This design was run with modified .lib files in place of the original ASAP7 PDK's. Gate delays, capacitances and power were changed (see the excerpt below), so these are not the results of the original ASAP7. The PDK's .lef, .gds and wire RC files are unchanged.

`config.mk`:
```
export PLATFORM = asap7
export DESIGN_NAME = mul_sequencer
export DESIGN_NICKNAME = d
export VERILOG_FILES = /design/src/rtl/mul_sequencer.sv
export SDC_FILE = /design/constraint.sdc
export NUM_CORES = 1
export LEC_CHECK = 0
export BUFFER_PORTS_ARGS = -buffer_cell BUFx2_ASAP7_75t_R
export CORE_ASPECT_RATIO = 1.4
export CORE_MARGIN = 1.5
export CORE_UTILIZATION = 50
export CORNER = WC
export CTS_BUF_LIST = BUFx16f_ASAP7_75t_R
export DETAILED_ROUTE_END_ITERATION = 10
export PLACE_DENSITY = 0.86
export SYNTH_ARGS = -nofsm -noshare
export SYNTH_HDL_FRONTEND = slang
export SYNTH_SLANG_ARGS = --single-unit
export WC_NLDM_LIB_FILES = /design/modified/asap7sc7p5t_AO_RVT_SS_nldm_211120.lib /design/modified/asap7sc7p5t_INVBUF_RVT_SS_nldm_220122.lib /design/modified/asap7sc7p5t_OA_RVT_SS_nldm_211120.lib /design/modified/asap7sc7p5t_SIMPLE_RVT_SS_nldm_211120.lib /design/modified/asap7sc7p5t_SEQ_RVT_SS_nldm_220123.lib
```
`constraint.sdc`:
```
# times in ps, capacitances in fF
create_clock -name clk -period 780 [get_ports clk]
set_input_delay 78 -clock clk [delete_from_list [all_inputs] [get_ports clk]]
set_output_delay 78 -clock clk [all_outputs]
set_load 10 [all_outputs]
```
`src/rtl/mul_sequencer.sv`:
```
`timescale 1ns/1ps
`default_nettype none
// ============================================================================
// Module   : mul_sequencer
// Brief    : Multi-cycle MUL/MLA controller that borrows the execute ALU for
//            a shift-and-add multiply and stalls the pipeline while it runs.
// Revision : 1.0 - initial release
// ============================================================================
module mul_sequencer #(
    parameter int WORD_LEN = 32,
    parameter int CNT_W    = 6
) (
    input  logic                clk,
    input  logic                rst_n,
    input  logic                start,
    input  logic                is_mla,
    input  logic [WORD_LEN-1:0] rm,
    input  logic [WORD_LEN-1:0] rs,
    input  logic [WORD_LEN-1:0] rn,
    input  logic                flush,
    input  logic [WORD_LEN-1:0] alu_res,
    output logic [3:0]          alu_cmd,
    output logic [WORD_LEN-1:0] alu_val1,
    output logic [WORD_LEN-1:0] alu_val2,
    output logic                alu_c_in,
    output logic                alu_own,
    output logic                busy,
    output logic                stall,
    output logic                done,
    output logic [WORD_LEN-1:0] result,
    output logic                n_flag,
    output logic                z_flag
);

    localparam logic [3:0]       c_CMD_MOV   = 4'b0001;
    localparam logic [3:0]       c_CMD_ADD   = 4'b0010;
    localparam logic [CNT_W-1:0] c_LAST_STEP = CNT_W'(WORD_LEN - 1);

    typedef enum logic [1:0] {
        S_IDLE = 2'd0,
        S_INIT = 2'd1,
        S_ITER = 2'd2,
        S_DONE = 2'd3
    } state_t;

    state_t              r_state;
    state_t              w_next;
    logic [WORD_LEN-1:0] r_acc;
    logic [WORD_LEN-1:0] r_mcand;
    logic [WORD_LEN-1:0] r_mplier;
    logic [WORD_LEN-1:0] r_rn;
    logic                r_is_mla;
    logic [CNT_W-1:0]    r_cnt;
    logic [WORD_LEN-1:0] r_result;
    logic [WORD_LEN-1:0] w_acc_nxt;
    logic [WORD_LEN-1:0] w_mplier_sh;

    assign w_mplier_sh = r_mplier >> 1;

    always_comb begin
        w_next    = r_state;
        w_acc_nxt = r_acc;
        alu_cmd   = 4'b0000;
        alu_val1  = '0;
        alu_val2  = '0;
        alu_own   = 1'b0;
        case (r_state)
            S_IDLE: begin
                if (start && !flush) w_next = S_INIT;
            end
            S_INIT: begin
                alu_own   = 1'b1;
                alu_cmd   = c_CMD_MOV;
                alu_val2  = r_is_mla ? r_rn : '0;
                w_acc_nxt = alu_res;
                w_next    = (r_mplier == '0) ? S_DONE : S_ITER;
            end
            S_ITER: begin
                alu_own = 1'b1;
                if (r_mplier[0]) begin
                    alu_cmd   = c_CMD_ADD;
                    alu_val1  = r_acc;
                    alu_val2  = r_mcand;
                    w_acc_nxt = alu_res;
                end else begin
                    alu_cmd  = c_CMD_MOV;
                    alu_val2 = r_acc;
                end
                if (w_mplier_sh == '0 || r_cnt == c_LAST_STEP) w_next = S_DONE;
            end
            S_DONE: begin
                w_next = S_IDLE;
            end
            default: w_next = S_IDLE;
        endcase
        if (flush && r_state != S_IDLE) w_next = S_IDLE;
    end

    always_ff @(posedge clk or negedge rst_n) begin
        if (!rst_n) begin
            r_state  <= S_IDLE;
            r_acc    <= '0;
            r_mcand  <= '0;
            r_mplier <= '0;
            r_rn     <= '0;
            r_is_mla <= 1'b0;
            r_cnt    <= '0;
            r_result <= '0;
        end else begin
            r_state <= w_next;
            if (!flush) begin
                case (r_state)
                    S_IDLE: begin
                        if (start) begin
                            r_mcand  <= rm;
                            r_mplier <= rs;
                            r_rn     <= rn;
                            r_is_mla <= is_mla;
                            r_cnt    <= '0;
                        end
                    end
                    S_INIT: r_acc <= w_acc_nxt;
                    S_ITER: begin
                        r_acc    <= w_acc_nxt;
                        r_mcand  <= r_mcand << 1;
                        r_mplier <= w_mplier_sh;
                        r_cnt    <= r_cnt + CNT_W'(1);
                    end
                    S_DONE: r_result <= r_acc;
                    default: ;
                endcase
            end
        end
    end

    // The product is presented straight from acc during DONE and committed at
    // its end, so a flush in DONE leaves the previous result and flags intact.
    assign done     = (r_state == S_DONE) && !flush;
    assign result   = done ? r_acc : r_result;
    assign n_flag   = result[WORD_LEN-1];
    assign z_flag   = (result == '0);
    assign busy     = (r_state != S_IDLE);
    assign stall    = ((r_state == S_IDLE) && start) || (r_state == S_INIT) || (r_state == S_ITER);
    assign alu_c_in = 1'b0;

endmodule
`default_nettype wire
```
`asap7_excerpts/config.mk`:
```
# Some lines of asap7/config.mk
# The design's config.mk overrides what is set with ?=.
export DONT_USE_CELLS          = *x1p*_ASAP7* *xp*_ASAP7*
export DONT_USE_CELLS          += SDF* ICG*
export PLACE_DENSITY ?= 0.60
export MIN_ROUTING_LAYER       ?= M2
export MIN_CLK_ROUTING_LAYER   ?= M4
export MAX_ROUTING_LAYER       ?= M7
```
`asap7_excerpts/tech.lef`:
```
# Some lines of asap7/lef/asap7_tech_1x_201209.lef
LAYER M1
  TYPE ROUTING ;
  DIRECTION VERTICAL ;
  PITCH 0.036 ;
  WIDTH 0.018 ;
END M1
LAYER M2
  TYPE ROUTING ;
  DIRECTION HORIZONTAL ;
  WIDTH 0.018 ;
  PITCH 0.045 0.036 ;
END M2
LAYER M3
  TYPE ROUTING ;
  DIRECTION VERTICAL ;
  PITCH 0.036 ;
  WIDTH 0.018 ;
END M3
LAYER M4
  TYPE ROUTING ;
  DIRECTION HORIZONTAL ;
  PITCH 0.048 ;
  WIDTH 0.024 ;
END M4
LAYER M5
  TYPE ROUTING ;
  DIRECTION VERTICAL ;
  PITCH 0.048 ;
  WIDTH 0.024 ;
END M5
LAYER M6
  TYPE ROUTING ;
  DIRECTION HORIZONTAL ;
  PITCH 0.064 ;
  WIDTH 0.032 ;
END M6
LAYER M7
  TYPE ROUTING ;
  DIRECTION VERTICAL ;
  PITCH 0.064 ;
  WIDTH 0.032 ;
  TYPE ROUTING ;
  DIRECTION VERTICAL ;
END M7
# Some lines of asap7/lef/asap7sc7p5t_28_R_1x_220121a.lef
SITE asap7sc7p5t
  CLASS CORE ;
  SIZE 0.054 BY 0.270 ;
END asap7sc7p5t
```
`asap7_excerpts/setRC.tcl`:
```
# Some lines of asap7/setRC.tcl
# Resistance in kohm and capacitance in fF, per um of wire. Final timing uses extracted values instead.
set_layer_rc -layer M2 -resistance 4.62311E-02 -capacitance 1.84542E-01
set_layer_rc -layer M3 -resistance 3.63251E-02 -capacitance 1.53955E-01
set_layer_rc -layer M4 -resistance 2.03083E-02 -capacitance 1.89434E-01
set_layer_rc -layer M5 -resistance 1.93005E-02 -capacitance 1.71593E-01
set_layer_rc -layer M6 -resistance 1.18619E-02 -capacitance 1.76146E-01
set_layer_rc -layer M7 -resistance 1.25311E-02 -capacitance 1.47030E-01
set_wire_rc -signal -resistance 3.23151E-02 -capacitance 1.73323E-01
set_wire_rc -clock -resistance 5.13971E-02 -capacitance 1.44549E-01
```
`asap7_excerpts/modified/cells.lib`:
```
/* Modified .lib (not the original ASAP7 values) */
/* Excerpt of the modified library that the flow read. Cells: for some kinds of gate, the type with
   the most total area after synthesis (run 1). Some cells of the worst setup path after synthesis
   (run 1) are included. Some of that path's arcs have their delay table, with only the index points
   near the path's slews and loads. Where several tables fit an arc's edges, the slowest sets its
   delay; tables that set no delay on this path are left out. Further tables are examples, with
   their first few index points only. All files have the units and conditions of the first.
   Everything else is left out. */
/* /design/modified/asap7sc7p5t_AO_RVT_SS_nldm_211120.lib (modified) */
library (asap7sc7p5t_AO_RVT_SS_nldm_211120) {
  delay_model : table_lookup;
  capacitive_load_unit (1,ff);
  leakage_power_unit : "1pW";
  time_unit : "1ps";
  voltage_unit : "1V";
  nom_voltage : 0.63;
  lu_table_template (delay_template_7x7_x1) {
    variable_1 : input_net_transition;
    variable_2 : total_output_net_capacitance;
  }
  power_lut_template (power_template_7x7_x1) {
    variable_1 : input_transition_time;
    variable_2 : total_output_net_capacitance;
  }
  cell (AOI21x1_ASAP7_75t_R) {
    area : 0.11664;
    leakage_power () {
      value : 2839.77;
    }
    pin (Y) {
      direction : output;
      function : "(!A1 * !B) + (!A2 * !B)";
      max_capacitance : 23.04;
      timing () {
        related_pin : "A1";
        timing_sense : negative_unate;
        timing_type : combinational;
        cell_rise (delay_template_7x7_x1) {
          index_1 ("5, 10, 20");
          index_2 ("0.36, 0.72");
          values ( \
            "13.7307, 16.5331", \
            "15.0861, 17.9088", \
            "17.6511, 20.6117" \
          );
        }
      }
      internal_power () {
        related_pin : "B";
        when : "(!A1 * !A2)";
        rise_power (power_template_7x7_x1) {
          index_1 ("5, 10");
          index_2 ("0.36, 0.72");
          values ( \
            "0.118385, 0.119834", \
            "0.116344, 0.117113" \
          );
        }
      }
    }
    pin (A1) {
      direction : input;
      capacitance : 1.06033;
    }
    pin (A2) {
      direction : input;
      capacitance : 0.911913;
    }
    pin (B) {
      direction : input;
      capacitance : 1.09834;
    }
  }
}
/* /design/modified/asap7sc7p5t_INVBUF_RVT_SS_nldm_220122.lib (modified) */
library (asap7sc7p5t_INVBUF_RVT_SS_nldm_211120) {
  lu_table_template (delay_template_7x7_x1) {
    variable_1 : input_net_transition;
    variable_2 : total_output_net_capacitance;
  }
  cell (BUFx2_ASAP7_75t_R) {
    area : 0.0729;
    leakage_power () {
      value : 2715.7;
    }
    pin (Y) {
      direction : output;
      function : "A";
      max_capacitance : 92.16;
    }
    pin (A) {
      direction : input;
      capacitance : 0.724295;
    }
  }
  cell (BUFx6f_ASAP7_75t_R) {
    area : 0.1458;
    pin (Y) {
      direction : output;
      function : "A";
      max_capacitance : 184.32;
      timing () {
        related_pin : "A";
        timing_sense : positive_unate;
        timing_type : combinational;
        cell_fall (delay_template_7x7_x1) {
          index_1 ("20, 40, 80, 160");
          index_2 ("2.88, 5.76, 11.52");
          values ( \
            "32.5533, 36.3775, 42.7571", \
            "40.3283, 44.1787, 50.5248", \
            "51.7774, 55.9173, 62.642", \
            "66.8806, 71.4546, 78.6469" \
          );
        }
      }
    }
    pin (A) {
      direction : input;
      capacitance : 1.60051;
    }
  }
  cell (INVx1_ASAP7_75t_R) {
    area : 0.04374;
    leakage_power () {
      value : 1937.61;
    }
    pin (Y) {
      direction : output;
      function : "!A";
      max_capacitance : 46.08;
    }
    pin (A) {
      direction : input;
      capacitance : 0.607704;
    }
  }
  cell (INVx8_ASAP7_75t_R) {
    area : 0.1458;
    pin (Y) {
      direction : output;
      function : "!A";
      max_capacitance : 368.64;
      timing () {
        related_pin : "A";
        timing_sense : negative_unate;
        timing_type : combinational;
        cell_rise (delay_template_7x7_x1) {
          index_1 ("20, 40");
          index_2 ("5.76, 11.52, 23.04, 46.08");
          values ( \
            "26.4106, 35.369, 52.2211, 85.6977", \
            "34.804, 47.138, 65.6499, 99.3158" \
          );
        }
      }
    }
    pin (A) {
      direction : input;
      capacitance : 4.48758;
    }
  }
}
/* /design/modified/asap7sc7p5t_OA_RVT_SS_nldm_211120.lib (modified) */
library (asap7sc7p5t_OA_RVT_SS_nldm_211120) {
  lu_table_template (delay_template_7x7_x1) {
    variable_1 : input_net_transition;
    variable_2 : total_output_net_capacitance;
  }
  cell (OA211x2_ASAP7_75t_R) {
    area : 0.11664;
    leakage_power () {
      value : 3479.32;
    }
    pin (Y) {
      direction : output;
      function : "(A1 * B * C) + (A2 * B * C)";
      max_capacitance : 92.16;
    }
    pin (A1) {
      direction : input;
      capacitance : 0.452518;
    }
    pin (A2) {
      direction : input;
      capacitance : 0.481403;
    }
    pin (B) {
      direction : input;
      capacitance : 0.364942;
    }
    pin (C) {
      direction : input;
      capacitance : 0.375156;
    }
  }
  cell (OA22x2_ASAP7_75t_R) {
    area : 0.1458;
    pin (Y) {
      direction : output;
      function : "(A1 * B1) + (A1 * B2) + (A2 * B1) + (A2 * B2)";
      max_capacitance : 92.16;
      timing () {
        related_pin : "A2";
        timing_sense : positive_unate;
        timing_type : combinational;
        when : "(!A1 * B1 * !B2)";
        cell_rise (delay_template_7x7_x1) {
          index_1 ("20, 40, 80, 160");
          index_2 ("1.44, 2.88, 5.76");
          values ( \
            "45.9081, 53.3945, 66.4473", \
            "54.5357, 61.932, 74.9169", \
            "67.8283, 75.4352, 88.686", \
            "86.2598, 94.1803, 107.572" \
          );
        }
      }
    }
    pin (A1) {
      direction : input;
      capacitance : 0.505509;
    }
    pin (A2) {
      direction : input;
      capacitance : 0.543659;
    }
    pin (B1) {
      direction : input;
      capacitance : 0.46075;
    }
    pin (B2) {
      direction : input;
      capacitance : 0.51334;
    }
  }
}
/* /design/modified/asap7sc7p5t_SIMPLE_RVT_SS_nldm_211120.lib (modified) */
library (asap7sc7p5t_SIMPLE_RVT_SS_nldm_211120) {
  lu_table_template (delay_template_7x7_x1) {
    variable_1 : input_net_transition;
    variable_2 : total_output_net_capacitance;
  }
  power_lut_template (power_template_7x7_x1) {
    variable_1 : input_transition_time;
    variable_2 : total_output_net_capacitance;
  }
  cell (AND2x2_ASAP7_75t_R) {
    area : 0.08748;
    leakage_power () {
      value : 4629.84;
    }
    pin (Y) {
      direction : output;
      function : "(A * B)";
      max_capacitance : 92.16;
    }
    pin (A) {
      direction : input;
      capacitance : 0.61307;
    }
    pin (B) {
      direction : input;
      capacitance : 0.671832;
    }
  }
  cell (AND5x1_ASAP7_75t_R) {
    area : 0.11664;
    pin (Y) {
      direction : output;
      function : "(A * B * C * D * E)";
      max_capacitance : 368.64;
      timing () {
        related_pin : "E";
        timing_sense : positive_unate;
        timing_type : combinational;
        cell_rise (delay_template_7x7_x1) {
          index_1 ("20, 40, 80, 160");
          index_2 ("5.76, 11.52");
          values ( \
            "180.235, 252.025", \
            "186.416, 258.225", \
            "196.792, 268.624", \
            "212.447, 285.01" \
          );
        }
      }
    }
    pin (A) {
      direction : input;
      capacitance : 0.659003;
    }
    pin (B) {
      direction : input;
      capacitance : 0.593328;
    }
    pin (C) {
      direction : input;
      capacitance : 0.591514;
    }
    pin (D) {
      direction : input;
      capacitance : 0.591119;
    }
    pin (E) {
      direction : input;
      capacitance : 0.643207;
    }
  }
  cell (NAND2x1_ASAP7_75t_R) {
    area : 0.08748;
    leakage_power () {
      value : 2437.56;
    }
    pin (Y) {
      direction : output;
      function : "(!A) + (!B)";
      max_capacitance : 46.08;
      timing () {
        related_pin : "A";
        timing_sense : negative_unate;
        timing_type : combinational;
        cell_rise (delay_template_7x7_x1) {
          index_1 ("5, 10, 20");
          index_2 ("0.72, 1.44");
          values ( \
            "20.5308, 27.0409", \
            "22.786, 29.3519", \
            "27.6382, 34.1643" \
          );
        }
      }
    }
    pin (A) {
      direction : input;
      capacitance : 1.09138;
    }
    pin (B) {
      direction : input;
      capacitance : 1.09084;
    }
  }
  cell (NOR2x1_ASAP7_75t_R) {
    area : 0.08748;
    leakage_power () {
      value : 2488.66;
    }
    pin (Y) {
      direction : output;
      function : "(!A * !B)";
      max_capacitance : 46.08;
      timing () {
        related_pin : "A";
        timing_sense : negative_unate;
        timing_type : combinational;
        cell_rise (delay_template_7x7_x1) {
          index_1 ("5, 10, 20");
          index_2 ("0.72, 1.44, 2.88");
          values ( \
            "19.8015, 26.4046, 39.4668", \
            "22.1191, 28.7712, 41.887", \
            "26.1311, 32.833, 46.0286" \
          );
        }
      }
    }
    pin (A) {
      direction : input;
      capacitance : 1.22227;
    }
    pin (B) {
      direction : input;
      capacitance : 1.24235;
    }
  }
  cell (OR3x1_ASAP7_75t_R) {
    area : 0.08748;
    leakage_power () {
      value : 2559.71;
    }
    pin (Y) {
      direction : output;
      function : "(A) + (B) + (C)";
      max_capacitance : 46.08;
      timing () {
        related_pin : "B";
        timing_sense : positive_unate;
        timing_type : combinational;
        cell_fall (delay_template_7x7_x1) {
          index_1 ("10, 20, 40");
          index_2 ("0.72, 1.44, 2.88, 5.76");
          values ( \
            "80.9427, 91.1995, 107.983, 136.82", \
            "84.8521, 95.1193, 111.912, 140.757", \
            "92.9475, 103.242, 119.963, 148.839" \
          );
        }
      }
      internal_power () {
        related_pin : "C";
        rise_power (power_template_7x7_x1) {
          index_1 ("5, 10, 20");
          index_2 ("0.72, 1.44");
          values ( \
            "0.0716607, 0.074231", \
            "0.0702283, 0.0727995", \
            "0.0667156, 0.0688798" \
          );
        }
      }
    }
    pin (A) {
      direction : input;
      capacitance : 0.774342;
    }
    pin (B) {
      direction : input;
      capacitance : 0.720373;
    }
    pin (C) {
      direction : input;
      capacitance : 0.721108;
    }
  }
  cell (TIEHIx1_ASAP7_75t_R) {
    area : 0.04374;
    leakage_power () {
      value : 2.25704;
    }
    pin (H) {
      direction : output;
      function : "1";
    }
  }
  cell (XOR2x2_ASAP7_75t_R) {
    area : 0.16038;
    leakage_power () {
      value : 8064.25;
    }
    pin (Y) {
      direction : output;
      function : "(A * !B) + (!A * B)";
      max_capacitance : 92.16;
      timing () {
        related_pin : "A";
        timing_sense : positive_unate;
        timing_type : combinational;
        when : "!B";
        cell_rise (delay_template_7x7_x1) {
          index_1 ("5, 10");
          index_2 ("1.44, 2.88, 5.76");
          values ( \
            "41.4676, 49.1323, 62.3384", \
            "43.2961, 50.9444, 64.1412" \
          );
        }
      }
    }
    pin (A) {
      direction : input;
      capacitance : 0.855728;
    }
    pin (B) {
      direction : input;
      capacitance : 0.910168;
    }
  }
}
/* /design/modified/asap7sc7p5t_SEQ_RVT_SS_nldm_220123.lib (modified) */
library (asap7sc7p5t_SEQ_RVT_SS_nldm_220123) {
  lu_table_template (delay_template_7x7) {
    variable_1 : input_net_transition;
    variable_2 : total_output_net_capacitance;
  }
  power_lut_template (passive_power_template_7x1) {
    variable_1 : input_transition_time;
  }
  cell (DFFASRHQNx1_ASAP7_75t_R) {
    area : 0.37908;
    leakage_power () {
      value : 11012.1;
    }
    pin (QN) {
      direction : output;
      function : "IQN";
      max_capacitance : 46.08;
      timing () {
        related_pin : "CLK";
        timing_sense : non_unate;
        timing_type : rising_edge;
        cell_fall (delay_template_7x7) {
          index_1 ("5, 10");
          index_2 ("1.44, 2.88");
          values ( \
            "156.972, 181.815", \
            "160.215, 185.062" \
          );
        }
      }
    }
    pin (CLK) {
      direction : input;
      capacitance : 0.598895;
      internal_power () {
        when : "(!D * !RESETN * !SETN * !QN)";
        rise_power (passive_power_template_7x1) {
          index_1 ("5, 10");
          values ( \
            "0.137974, 0.136952" \
          );
        }
      }
    }
    pin (D) {
      direction : input;
      capacitance : 0.728379;
    }
    pin (RESETN) {
      direction : input;
      capacitance : 0.971554;
    }
    pin (SETN) {
      direction : input;
      capacitance : 1.41645;
    }
    ff (IQN,IQNN) {
      clear : "!SETN";
      clocked_on : "CLK";
      next_state : "!D";
      preset : "!RESETN";
    }
  }
}
```
# results with the modified .lib
# Word-level counts from Yosys, hierarchy flattened
# Cells that the tools add are included.
[word_totals]
ff_bits = 169
input_bits = 133
wordCells = 61
[classes]
add_sub_neg = 1
eq_ne = 8
mux = 22
bitwise = 1
n_reduce_logical = 21
[op_table]
columns = ["op", "count"]
rows = [
  ["$mux 32", 8],
  ["$pmux 32 s2", 4],
  ["$logic_not 32->1", 3],
  ["$pmux 6 s2", 1],
  ["$mux 2", 4],
  ["$pmux 2 s4", 1],
  ["$pmux 4 s2", 1],
  ["$add 6x1->6 const B", 1],
  ["$eq 6x5->1 const B", 1],
  ["$mux 6", 1],
  ["$ne 3x3->1 const B", 2],
  ["$reduce_and 3->1", 2],
  ["$reduce_bool 2->1", 3],
  ["$eq 2x2->1 const B", 2],
  ["$logic_and 1x1->1", 4],
  ["$ne 2x2->1 const B", 2],
  ["$reduce_and 2->1", 2],
  ["$reduce_and 4->1", 1],
  ["$logic_or 1x1->1", 3],
  ["$eq 2x1->1 const B", 1],
  ["$logic_not 2->1", 1],
  ["$mux 1", 2],
  ["$reduce_or 2->1", 1],
  ["$logic_not 1->1", 1],
  ["$not 1->1", 1],
]

# Logic depth before layout (Yosys ltp)
# Gate-level depths: netlist (run 1).
[logic_depth]
word_depth = 5
ltp_mapped = 8
ltp_nobuf = 5

# Worst setup path before layout (run 1)
# Ideal clock, no wire load.
[synth_timing]
kind = "reg-to-output"
startpoint = "reg r_state[1]"
endpoint = "out z_flag"
arrival_ps = 761.4
required_ps = 702.0
path_slack_ps = -59.4
stages_incl_launch_ff = 8
n_path_buf = 2
cell_sequence = "DFFASRHQNx1 > BUFx6f > OR3x1 > BUFx6f > INVx8 > AND5x1 > OA22x2 > AND4x2"
[synth_between]
elab_chain_len = 4
[synth_lines]
columns = ["item", "line", "text"]
rows = [
  ["start, declared", "46", "state_t r_state;"],
  ["start signal, assigned", "110", "r_state <= w_next;"],
  ["$eq 2x2->1", "138", "assign done = (r_state == S_DONE) && !flush;"],
  ["$logic_and 1x1->1", "138", ""],
  ["via done", "29", "output logic done,"],
  ["$mux 32", "139", "assign result = done ? r_acc : r_result;"],
  ["$logic_not 32->1", "141", "assign z_flag = (result == '0);"],
  ["end, declared", "32", "output logic z_flag"],
]
# The timed path passes the listed nets, and every way through them passes these cells.

# Worst setup path in the final report (run 1)
[layout_timing]
startpoint = "reg r_state[0]"
endpoint = "out z_flag"
[layout_between]
elab_chain_len = 4
[layout_lines]
columns = ["item", "line"]
rows = [
  ["$eq 2x2->1", "138"],
  ["$logic_and 1x1->1", "138"],
  ["$mux 32", "139"],
  ["$logic_not 32->1", "141"],
]
# No other way between the ends.

# Use of the excerpt's cells after synthesis (run 1)
[synth_cells_by_type]
columns = ["lib_cell", "count", "total_area_um2"]
rows = [
  ["DFFASRHQNx1", 169, 64.065],
  ["OR3x1", 100, 8.748],
  ["AOI21x1", 65, 7.582],
  ["OA211x2", 63, 7.348],
  ["NOR2x1", 67, 5.861],
  ["BUFx2", 80, 5.832],
  ["INVx1", 108, 4.724],
  ["NAND2x1", 35, 3.062],
  ["AND2x2", 34, 2.974],
  ["AND5x1", 12, 1.400],
  ["OA22x2", 3, 0.437],
  ["BUFx6f", 2, 0.292],
  ["XOR2x2", 1, 0.160],
  ["INVx8", 1, 0.146],
  ["TIEHIx1", 1, 0.044],
  ["types not in the excerpt (15)", 209, 21.593],
  ["all cells", 950, 134.267],
]

# Slew, load and delay along the worst setup path after synthesis (run 1)
# Ideal clock, no wire load.
[synth_launch]
kind = "reg-to-output"
launch_clk_at_ps = 0.0
[synth_path_arcs]
columns = ["lib_cell", "arc", "edge_in_out", "input_slew_ps", "fanout", "load_cap_fF", "cell_delay_ps"]
rows = [
  ["DFFASRHQNx1", "CLK->QN", "rise->fall", 0.0, 1, 1.60, 156.5],
  ["BUFx6f", "A->Y", "fall->fall", 81.4, 9, 7.09, 57.8],
  ["OR3x1", "B->Y", "fall->fall", 24.9, 1, 1.60, 99.0],
  ["BUFx6f", "A->Y", "fall->fall", 55.8, 9, 9.70, 53.3],
  ["INVx8", "A->Y", "fall->rise", 28.0, 8, 14.49, 44.6],
  ["AND5x1", "E->Y", "rise->rise", 59.0, 1, 0.54, 126.3],
  ["OA22x2", "A2->Y", "rise->rise", 47.9, 1, 0.72, 53.4],
  ["AND4x2", "D->Y", "rise->rise", 19.1, 1, 10.00, 170.6],
]
[synth_path_end]
arrival_ps = 761.4
required_ps = 702.0
path_slack_ps = -59.4

# results with the modified .lib
==> impl_metrics.csv, run 1 <==
group,metric,value,unit
layout,nets,1528,
clock_network,cts.sinks,169,
placement,pre_cts_slack,-9.15,ps
clock_network,clock_path_buffers,2,
sta,worst_pin_slew,266,ps
clock_network,htree_levels,4,
floorplanning,fp.coreArea,265,um^2
floorplanning,die_area,377,um^2
placement,numPortBuffers,236,
sta,relSlewSlack,16.9,%
detailed_routing,wl_m4,480,um
critical_path,cp.required,702,ps
outcome,status,"finished with violations",
global_routing,grt_max_degree,72,
global_routing,gr-total-overflow,0,
logic_synthesis,syn_area,134,um^2
logic_synthesis,yosysWarnings,1,
detailed_routing,routed_wl,3850,um
floorplanning,num_rows,71,
power,irDropWorstVdd,3.31,mV
sta,tns,-2264,ps
sta,finalSetupViolCount,90,
logic_synthesis,ys_ff_latch,169,
layout,antenna_cells,0,
sta,slew_viol_final,0,
logic_synthesis,synth_ff_type,"DFFASRHQNx1",
logic_synthesis,synth_top_area_share,47.7,%
logic_synthesis,syn_area_per_cell,0.141,um^2
detailed_routing,wl_m2,1150,um
clock_network,cts.clk_slew.worst_paths,25,ps
layout,synthToLayoutAreaGrowth,33.1,%
sta,hold_ws,14.9,ps
logic_synthesis,synth_comb_area_leader,"compound AO/OA/AOI/OAI gates",
sta,period_minus_slack,901,ps
global_routing,grt_pass1_wl,5760,um
logic_synthesis,synth_xor_area_share,0.119,%
outcome,violations,"negative setup slack",
detailed_routing,antenna_left,0,
global_routing,track_usage,12.1,%
sta,fmax,1110,MHz
power,p_per_area,6950,nW/um^2
sta,finClkSkew,17.5,ps
logic_synthesis,synth-simple-area-share,18.5,%
critical_path,critPathLaunchType,"register",
clock_network,cts_buffers,17,
detailed_routing,wl_m3,1990,um
layout,fin_util,67.5,%
logic_synthesis,post-synth-top-count-cell,"DFFASRHQNx1",
layout,drive_gt1_share,39.2,%
placement,hpwl,2730,um
logic_synthesis,synthAdderAreaFrac,0,%
global_routing,first_global_vias,10357,
logic_synthesis,async_flop_share,100,%
detailed_routing,drt_first_pass_iters,4,
floorplanning,die_x,16.8,um
critical_path,worstPathMaxFanout,8,
detailed_routing,drc_errors,0,
detailed_routing,wl_per_cell,2.48,um
hold_path,hp-class,"primary input to register",
floorplanning,die_h,22.4,um
detailed_routing,viasPerCell,7.24,
logic_synthesis,ys_types,30,
logic_synthesis,ys_top_cells_by_count,"DFFASRHQNx1, INVx1, OR3x1, BUFx2, AO21x1",
sta,rsz0062_at_grt,"true",
floorplanning,pin_count,240,
sta,period_share,116,%
clock_network,clock_latency,119,ps
power,p_leak,3730,nW
logic_synthesis,ys_seq_area_share,47.7,%
clock_network,tritoncts,"built",
clock_network,cts_root_buf,"BUFx16f",
run,cap_violations,0,
sta,setup_slack,-121,ps
critical_path,worstSetupEndpointType,"output pin",
logic_synthesis,synthTopCellsByArea,"DFFASRHQNx1, OR3x1, AOI21x1, OA211x2, OA21x2",
logic_synthesis,synth_top_cell_by_area,"DFFASRHQNx1",
logic_synthesis,synth_compound_area_share,25.3,%
detailed_routing,drt_iter0_markers,420,
placement,gp_congestion,0.616,
logic_synthesis,postSynthCellCount,950,
critical_path,path_class,"register to output pin",
sta,hold_violations,0,
floorplanning,start_util,50.7,%
critical_path,crit_arrival,823,ps
detailed_routing,vias,11229,
## routing by layer
| metal | vias to the layer above | part of all wire (%) | GRT usage [%] |
|---|---|---|---|
| M3 | 984 | 52 | 25.2 |
| M2 | 6068 | 30 | 25.0 |
| M6 | 3 | 0 | 0 |
| M4 | 194 | 12 | 4.17 |
| M1 | 3977 | - | - |
| M5 | 3 | 6.0 | 4.94 |
| M7 | - | 0 | 0 |
## final timing paths
kind / start / cells past startpoint / to / slack [ps]
worst max-delay path: r_state[0] / 7 / z_flag / -121
worst min-delay path: rn[29] / 3 / r_rn[29] / 15
worst max register to register: r_state[1] / 7 / r_acc[17] / 48
worst min register to register: r_mcand[31] / 1 / r_mcand[31] / 147
max in group asynchronous: rst_n / 4 / r_acc[20] / 490
min in group asynchronous: rst_n / 3 / r_mplier[2] / 17
## placed cells by master (no fill, tap or decap), types with 5 or more instances in the layout
master and count:
AND2x2 34, AND3x1 6, AND4x1 17, AND5x1 9, AO21x1 75, AOI21x1 65
BUFx16f 20, BUFx2 238, BUFx3 50, BUFx6f 35, CKINVDCx5p33 5, DFFASRHQNx1 169
INVx1 106, NAND2x1 35, NOR2x1 67, OA211x2 63, OA21x2 68, OAI22x1 32
OR3x1 99, TIEHIx1 169
## area by class of cell
| cell class | count | area [um^2] |
|---|---|---|
| clock buffer | 19 | 6.09 |
| clock inverter | 13 | 2.51 |
| fill | 1282 | 86.2 |
| inverter | 110 | 5.03 |
| multi-input combinational | 586 | 59.5 |
| sequential | 169 | 64.1 |
| tap | 142 | 4.14 |
| tie | 172 | 7.52 |
| timing repair buffer | 339 | 29.9 |
## timing repair
item,CTS,global route
hold endpoints to repair,107,0
endpoints found under the setup margin,90,97
setup buffers,9,7
gates resized for setup,112,36
hold buffers,36,0
pin swaps,5,3
gates cloned,5,0
## cells by family after synthesis
logic type | after synthesis
and+or+nand+nor | 276
xor gates and xnor gates | 1
DFF | 169
buffers and inverters | 193
other | 2
AOI/OAI and AO/OA | 309
## power by group
| group | leakage (nW) | total [mW] | internal (mW) | switching [mW] |
|---|---|---|---|---|
| clock network | 249 | 0.254 | 0.137 | 0.117 |
| logic | 2300 | 0.648 | 0.220 | 0.426 |
| registers | 1180 | 0.339 | 0.227 | 0.111 |
| total | 3730 | 1.24 | 0.584 | 0.655 |
## flip-flops by register name, indices dropped and copies added (netlist names)
name and count:
r_acc 32, r_mcand 32, r_mplier 32, r_result 32, r_rn 32, r_cnt 6
r_state 2, r_is_mla 1
## stage by stage
stage	total power, mW	cells	instance area, um^2
finish	1.24	1550	179
global placement	0.917	1463	162
floorplan	0.789	1120	142
detailed placement	0.924	1463	162
CTS	1.22	1544	177
global route	1.28	1550	179
## critical path, stage by stage, from the launching register on
cell         delay [ps]
DFFASRHQNx1         171
OR3x1               122
BUFx6f               51
INVx11               30
AND5x2              119
OA22x2               56
AND4x2              110
BUFx6f               52
(Power assumes the default switching activity.)
==> run 2: changes to the inputs <==
--- a/config.mk
+++ b/config.mk
@@ -5,14 +5,14 @@
 export SDC_FILE = /design/constraint.sdc
 export NUM_CORES = 1
 export LEC_CHECK = 0
-export BUFFER_PORTS_ARGS = -buffer_cell BUFx2_ASAP7_75t_R
 export CORE_ASPECT_RATIO = 1.4
 export CORE_MARGIN = 1.5
 export CORE_UTILIZATION = 50
 export CORNER = WC
 export CTS_BUF_LIST = BUFx16f_ASAP7_75t_R
 export DETAILED_ROUTE_END_ITERATION = 10
-export PLACE_DENSITY = 0.86
+export DONT_BUFFER_PORTS = 1
+export PLACE_DENSITY = 0.78
 export SYNTH_ARGS = -nofsm -noshare
 export SYNTH_HDL_FRONTEND = slang
 export SYNTH_SLANG_ARGS = --single-unit
# results with the modified .lib
==> run 2 against run 1 <==
The flow still finishes with violations (negative setup slack). First-iteration DRC count down 14%. Clock skew decreased by 5.7 ps. Wire length up 2.2%. Worst setup slack worse by 11 ps. Clock power fell by 5%. Combinational power up 4.2%. Largest cell class unchanged. Die area did not move. Critical path depth stayed put. Non-clock buffer count fell by 65. Hold slack worse by 9.4 ps. Final cell count decreased by 4.3%.
==> impl_metrics.csv, run 2 (synthesis gave the netlist of run 1 again) <==
group,metric,value,unit
power,p_leak,4020,nW
detailed_routing,wl_m2,1170,um
placement,gp_congestion,0.618,
detailed_routing,drt_first_pass_iters,4,
floorplanning,die_x,16.8,um
clock_network,tritoncts,"built",
hold_path,whs_path_depth,3,
hold_path,hp-class,"primary input to register",
critical_path,worstPathMaxFanout,8,
sta,hold_violations,0,
clock_network,cts_root_buf,"BUFx16f",
layout,layout.cells.non_filler,1484,
sta,fmax,1100,MHz
power,p_per_area,7020,nW/um^2
detailed_routing,wl_m3,2030,um
detailed_routing,wl_m4,478,um
sta,slew_viol_final,0,
detailed_routing,drc_errors,0,
power,seqPwrFrac,27.1,%
power,internal_power,0.592,mW
global_routing,grt_pass1_wl,5820,um
placement,numPortBuffers,0,
sta,period_minus_slack,913,ps
sta,finClkSkew,11.8,ps
outcome,status,"finished with violations",
power,irDropWorstVdd,3.27,mV
outcome,violations,"negative setup slack",
critical_path,crit_arrival,835,ps
sta,relSlewSlack,35.2,%
layout,nets,1463,
detailed_routing,antenna_left,0,
run,cap_violations,0,
detailed_routing,wl_per_cell,2.65,um
floorplanning,fp.coreArea,265,um^2
layout,synthToLayoutAreaGrowth,33.5,%
detailed_routing,vias,11049,
placement,pre_cts_slack,-0.534,ps
clock_network,clock_path_buffers,2,
power,netSwitchingPower,0.663,mW
critical_path,worstSetupEndpointType,"output pin",
critical_path,r2r-start,"r_state[1]",
clock_network,cts_buffers,17,
global_routing,gr-total-overflow,0,
detailed_routing,drt_iter0_markers,360,
layout,most-common-layout-cells,"DFFASRHQNx1, TIEHIx1, BUFx2",
sta,rsz0062_at_grt,"true",
clock_network,cts.clk_slew.worst_paths,24,ps
critical_path,cp.required,702,ps
clock_network,clock_latency,114,ps
layout,antenna_cells,0,
floorplanning,die_h,22.4,um
sta,worst_pin_slew,207,ps
sta,setup_slack,-133,ps
floorplanning,num_rows,71,
global_routing,first_global_vias,10302,
layout,drive_gt1_share,36.6,%
layout,n_fill_cell,1215,
critical_path,reg2reg_depth,8,
sta,period_share,117,%
detailed_routing,routed_wl,3940,um
floorplanning,pin_count,240,
floorplanning,die_area,377,um^2
layout,fin_util,67.7,%
hold_path,hold_end,"r_mcand[20]",
global_routing,grt_max_degree,170,
floorplanning,start_util,50.7,%
clock_network,htree_levels,4,
critical_path,r2r-end,"r_cnt[1]",
critical_path,r2r_slack,44,ps
critical_path,path_class,"register to output pin",
detailed_routing,viasPerCell,7.45,
placement,dp.cells,1316,
hold_path,worstHoldStart,"rm[20]",
placement,hpwl,2670,um
global_routing,track_usage,12.3,%
power,p_clk_share,19.2,%
sta,finalSetupViolCount,88,
power,switching_share,52.6,%
clock_network,cts.sinks,169,
power,pwr-share-comb,53.7,%
critical_path,critPathLaunchType,"register",
==> run 2: cell types whose count changed in the layout (fill, tap and decap cells not counted), moves of 3 or more <==
cell          change
BUFx3            -45
BUFx2            -91
BUFx6f           +61
NOR2x2            +4
NOR2x1            -4
BUFx12            +3
CKINVDCx6p67      +3
INVx3             +3
==> run 2: power groups by stage <==
stage / Combinational [mW] / Clock, mW / Sequential [mW]
final: 0.675 / 0.242 / 0.341
after global routing: 0.697 / 0.249 / 0.346
after CTS: 0.667 / 0.243 / 0.338
after detailed placement: 0.615 / 0 / 0.340
after global placement: 0.609 / 0 / 0.338
after floorplan: 0.466 / 0 / 0.323
==> run 2: how the worst max path moves through the flow <==
| stage | start | to | slack [ps] | cells past startpoint |
|---|---|---|---|---|
| finish | r_state[1] | z_flag | -133 | 7 |
| global route | r_state[0] | z_flag | -147 | 7 |
| CTS | r_state[1] | z_flag | -129 | 7 |
| detailed placement | r_state[0] | z_flag | -0.5 | 7 |
| global placement | r_state[0] | z_flag | 5 | 7 |
| floorplan | r_state[1] | z_flag | -51 | 7 |
==> run 2: critical path: stages (launching register included) <==
cell and delay [ps]:
DFFASRHQNx1 172, OR3x1 117, BUFx8 64, INVx11 29, AND5x1 121, OA22x2 56, AND4x2 108, BUFx6f 52
==> run 2: per-stage QoR <==
step                instance area, um^2  hold WS [ps]  power (mW)  setup TNS [ps]
detailed placement                  157          29.9       0.954          -0.534
floorplan                           142          28.6       0.789           -51.4
global placement                    157          29.8       0.947               0
CTS                                 177         0.191        1.25           -3101
finish                              179          5.45        1.26           -3199
global route                        179          2.49        1.29           -4875
==> run 2: layer usage <==
layer,track usage (%),vias to the layer above
M1,-,3846
M2,24.7,6071
M3,25.9,950
M4,4.13,180
M5,5.48,2
M6,0,0
M7,0,-
==> run 2: area by class of cell <==
class | count | area (um^2) | share of cell area (%)
sequential | 169 | 64.1 | 35.7
multi-input combinational | 586 | 59.5 | 33.2
timing repair buffer | 274 | 30.4 | 17.0
tie | 172 | 7.52 | 4.20
clock buffer | 17 | 5.45 | 3.04
inverter | 110 | 5.07 | 2.83
tap | 142 | 4.14 | 2.31
clock inverter | 14 | 3.13 | 1.75
==> run 2: repair_timing <==
item,CTS,global route
gates cloned,12,0
setup buffers,5,5
pin swaps,3,5
hold endpoints to repair,248,58
setup endpoints to repair,112,89
hold buffers,113,2
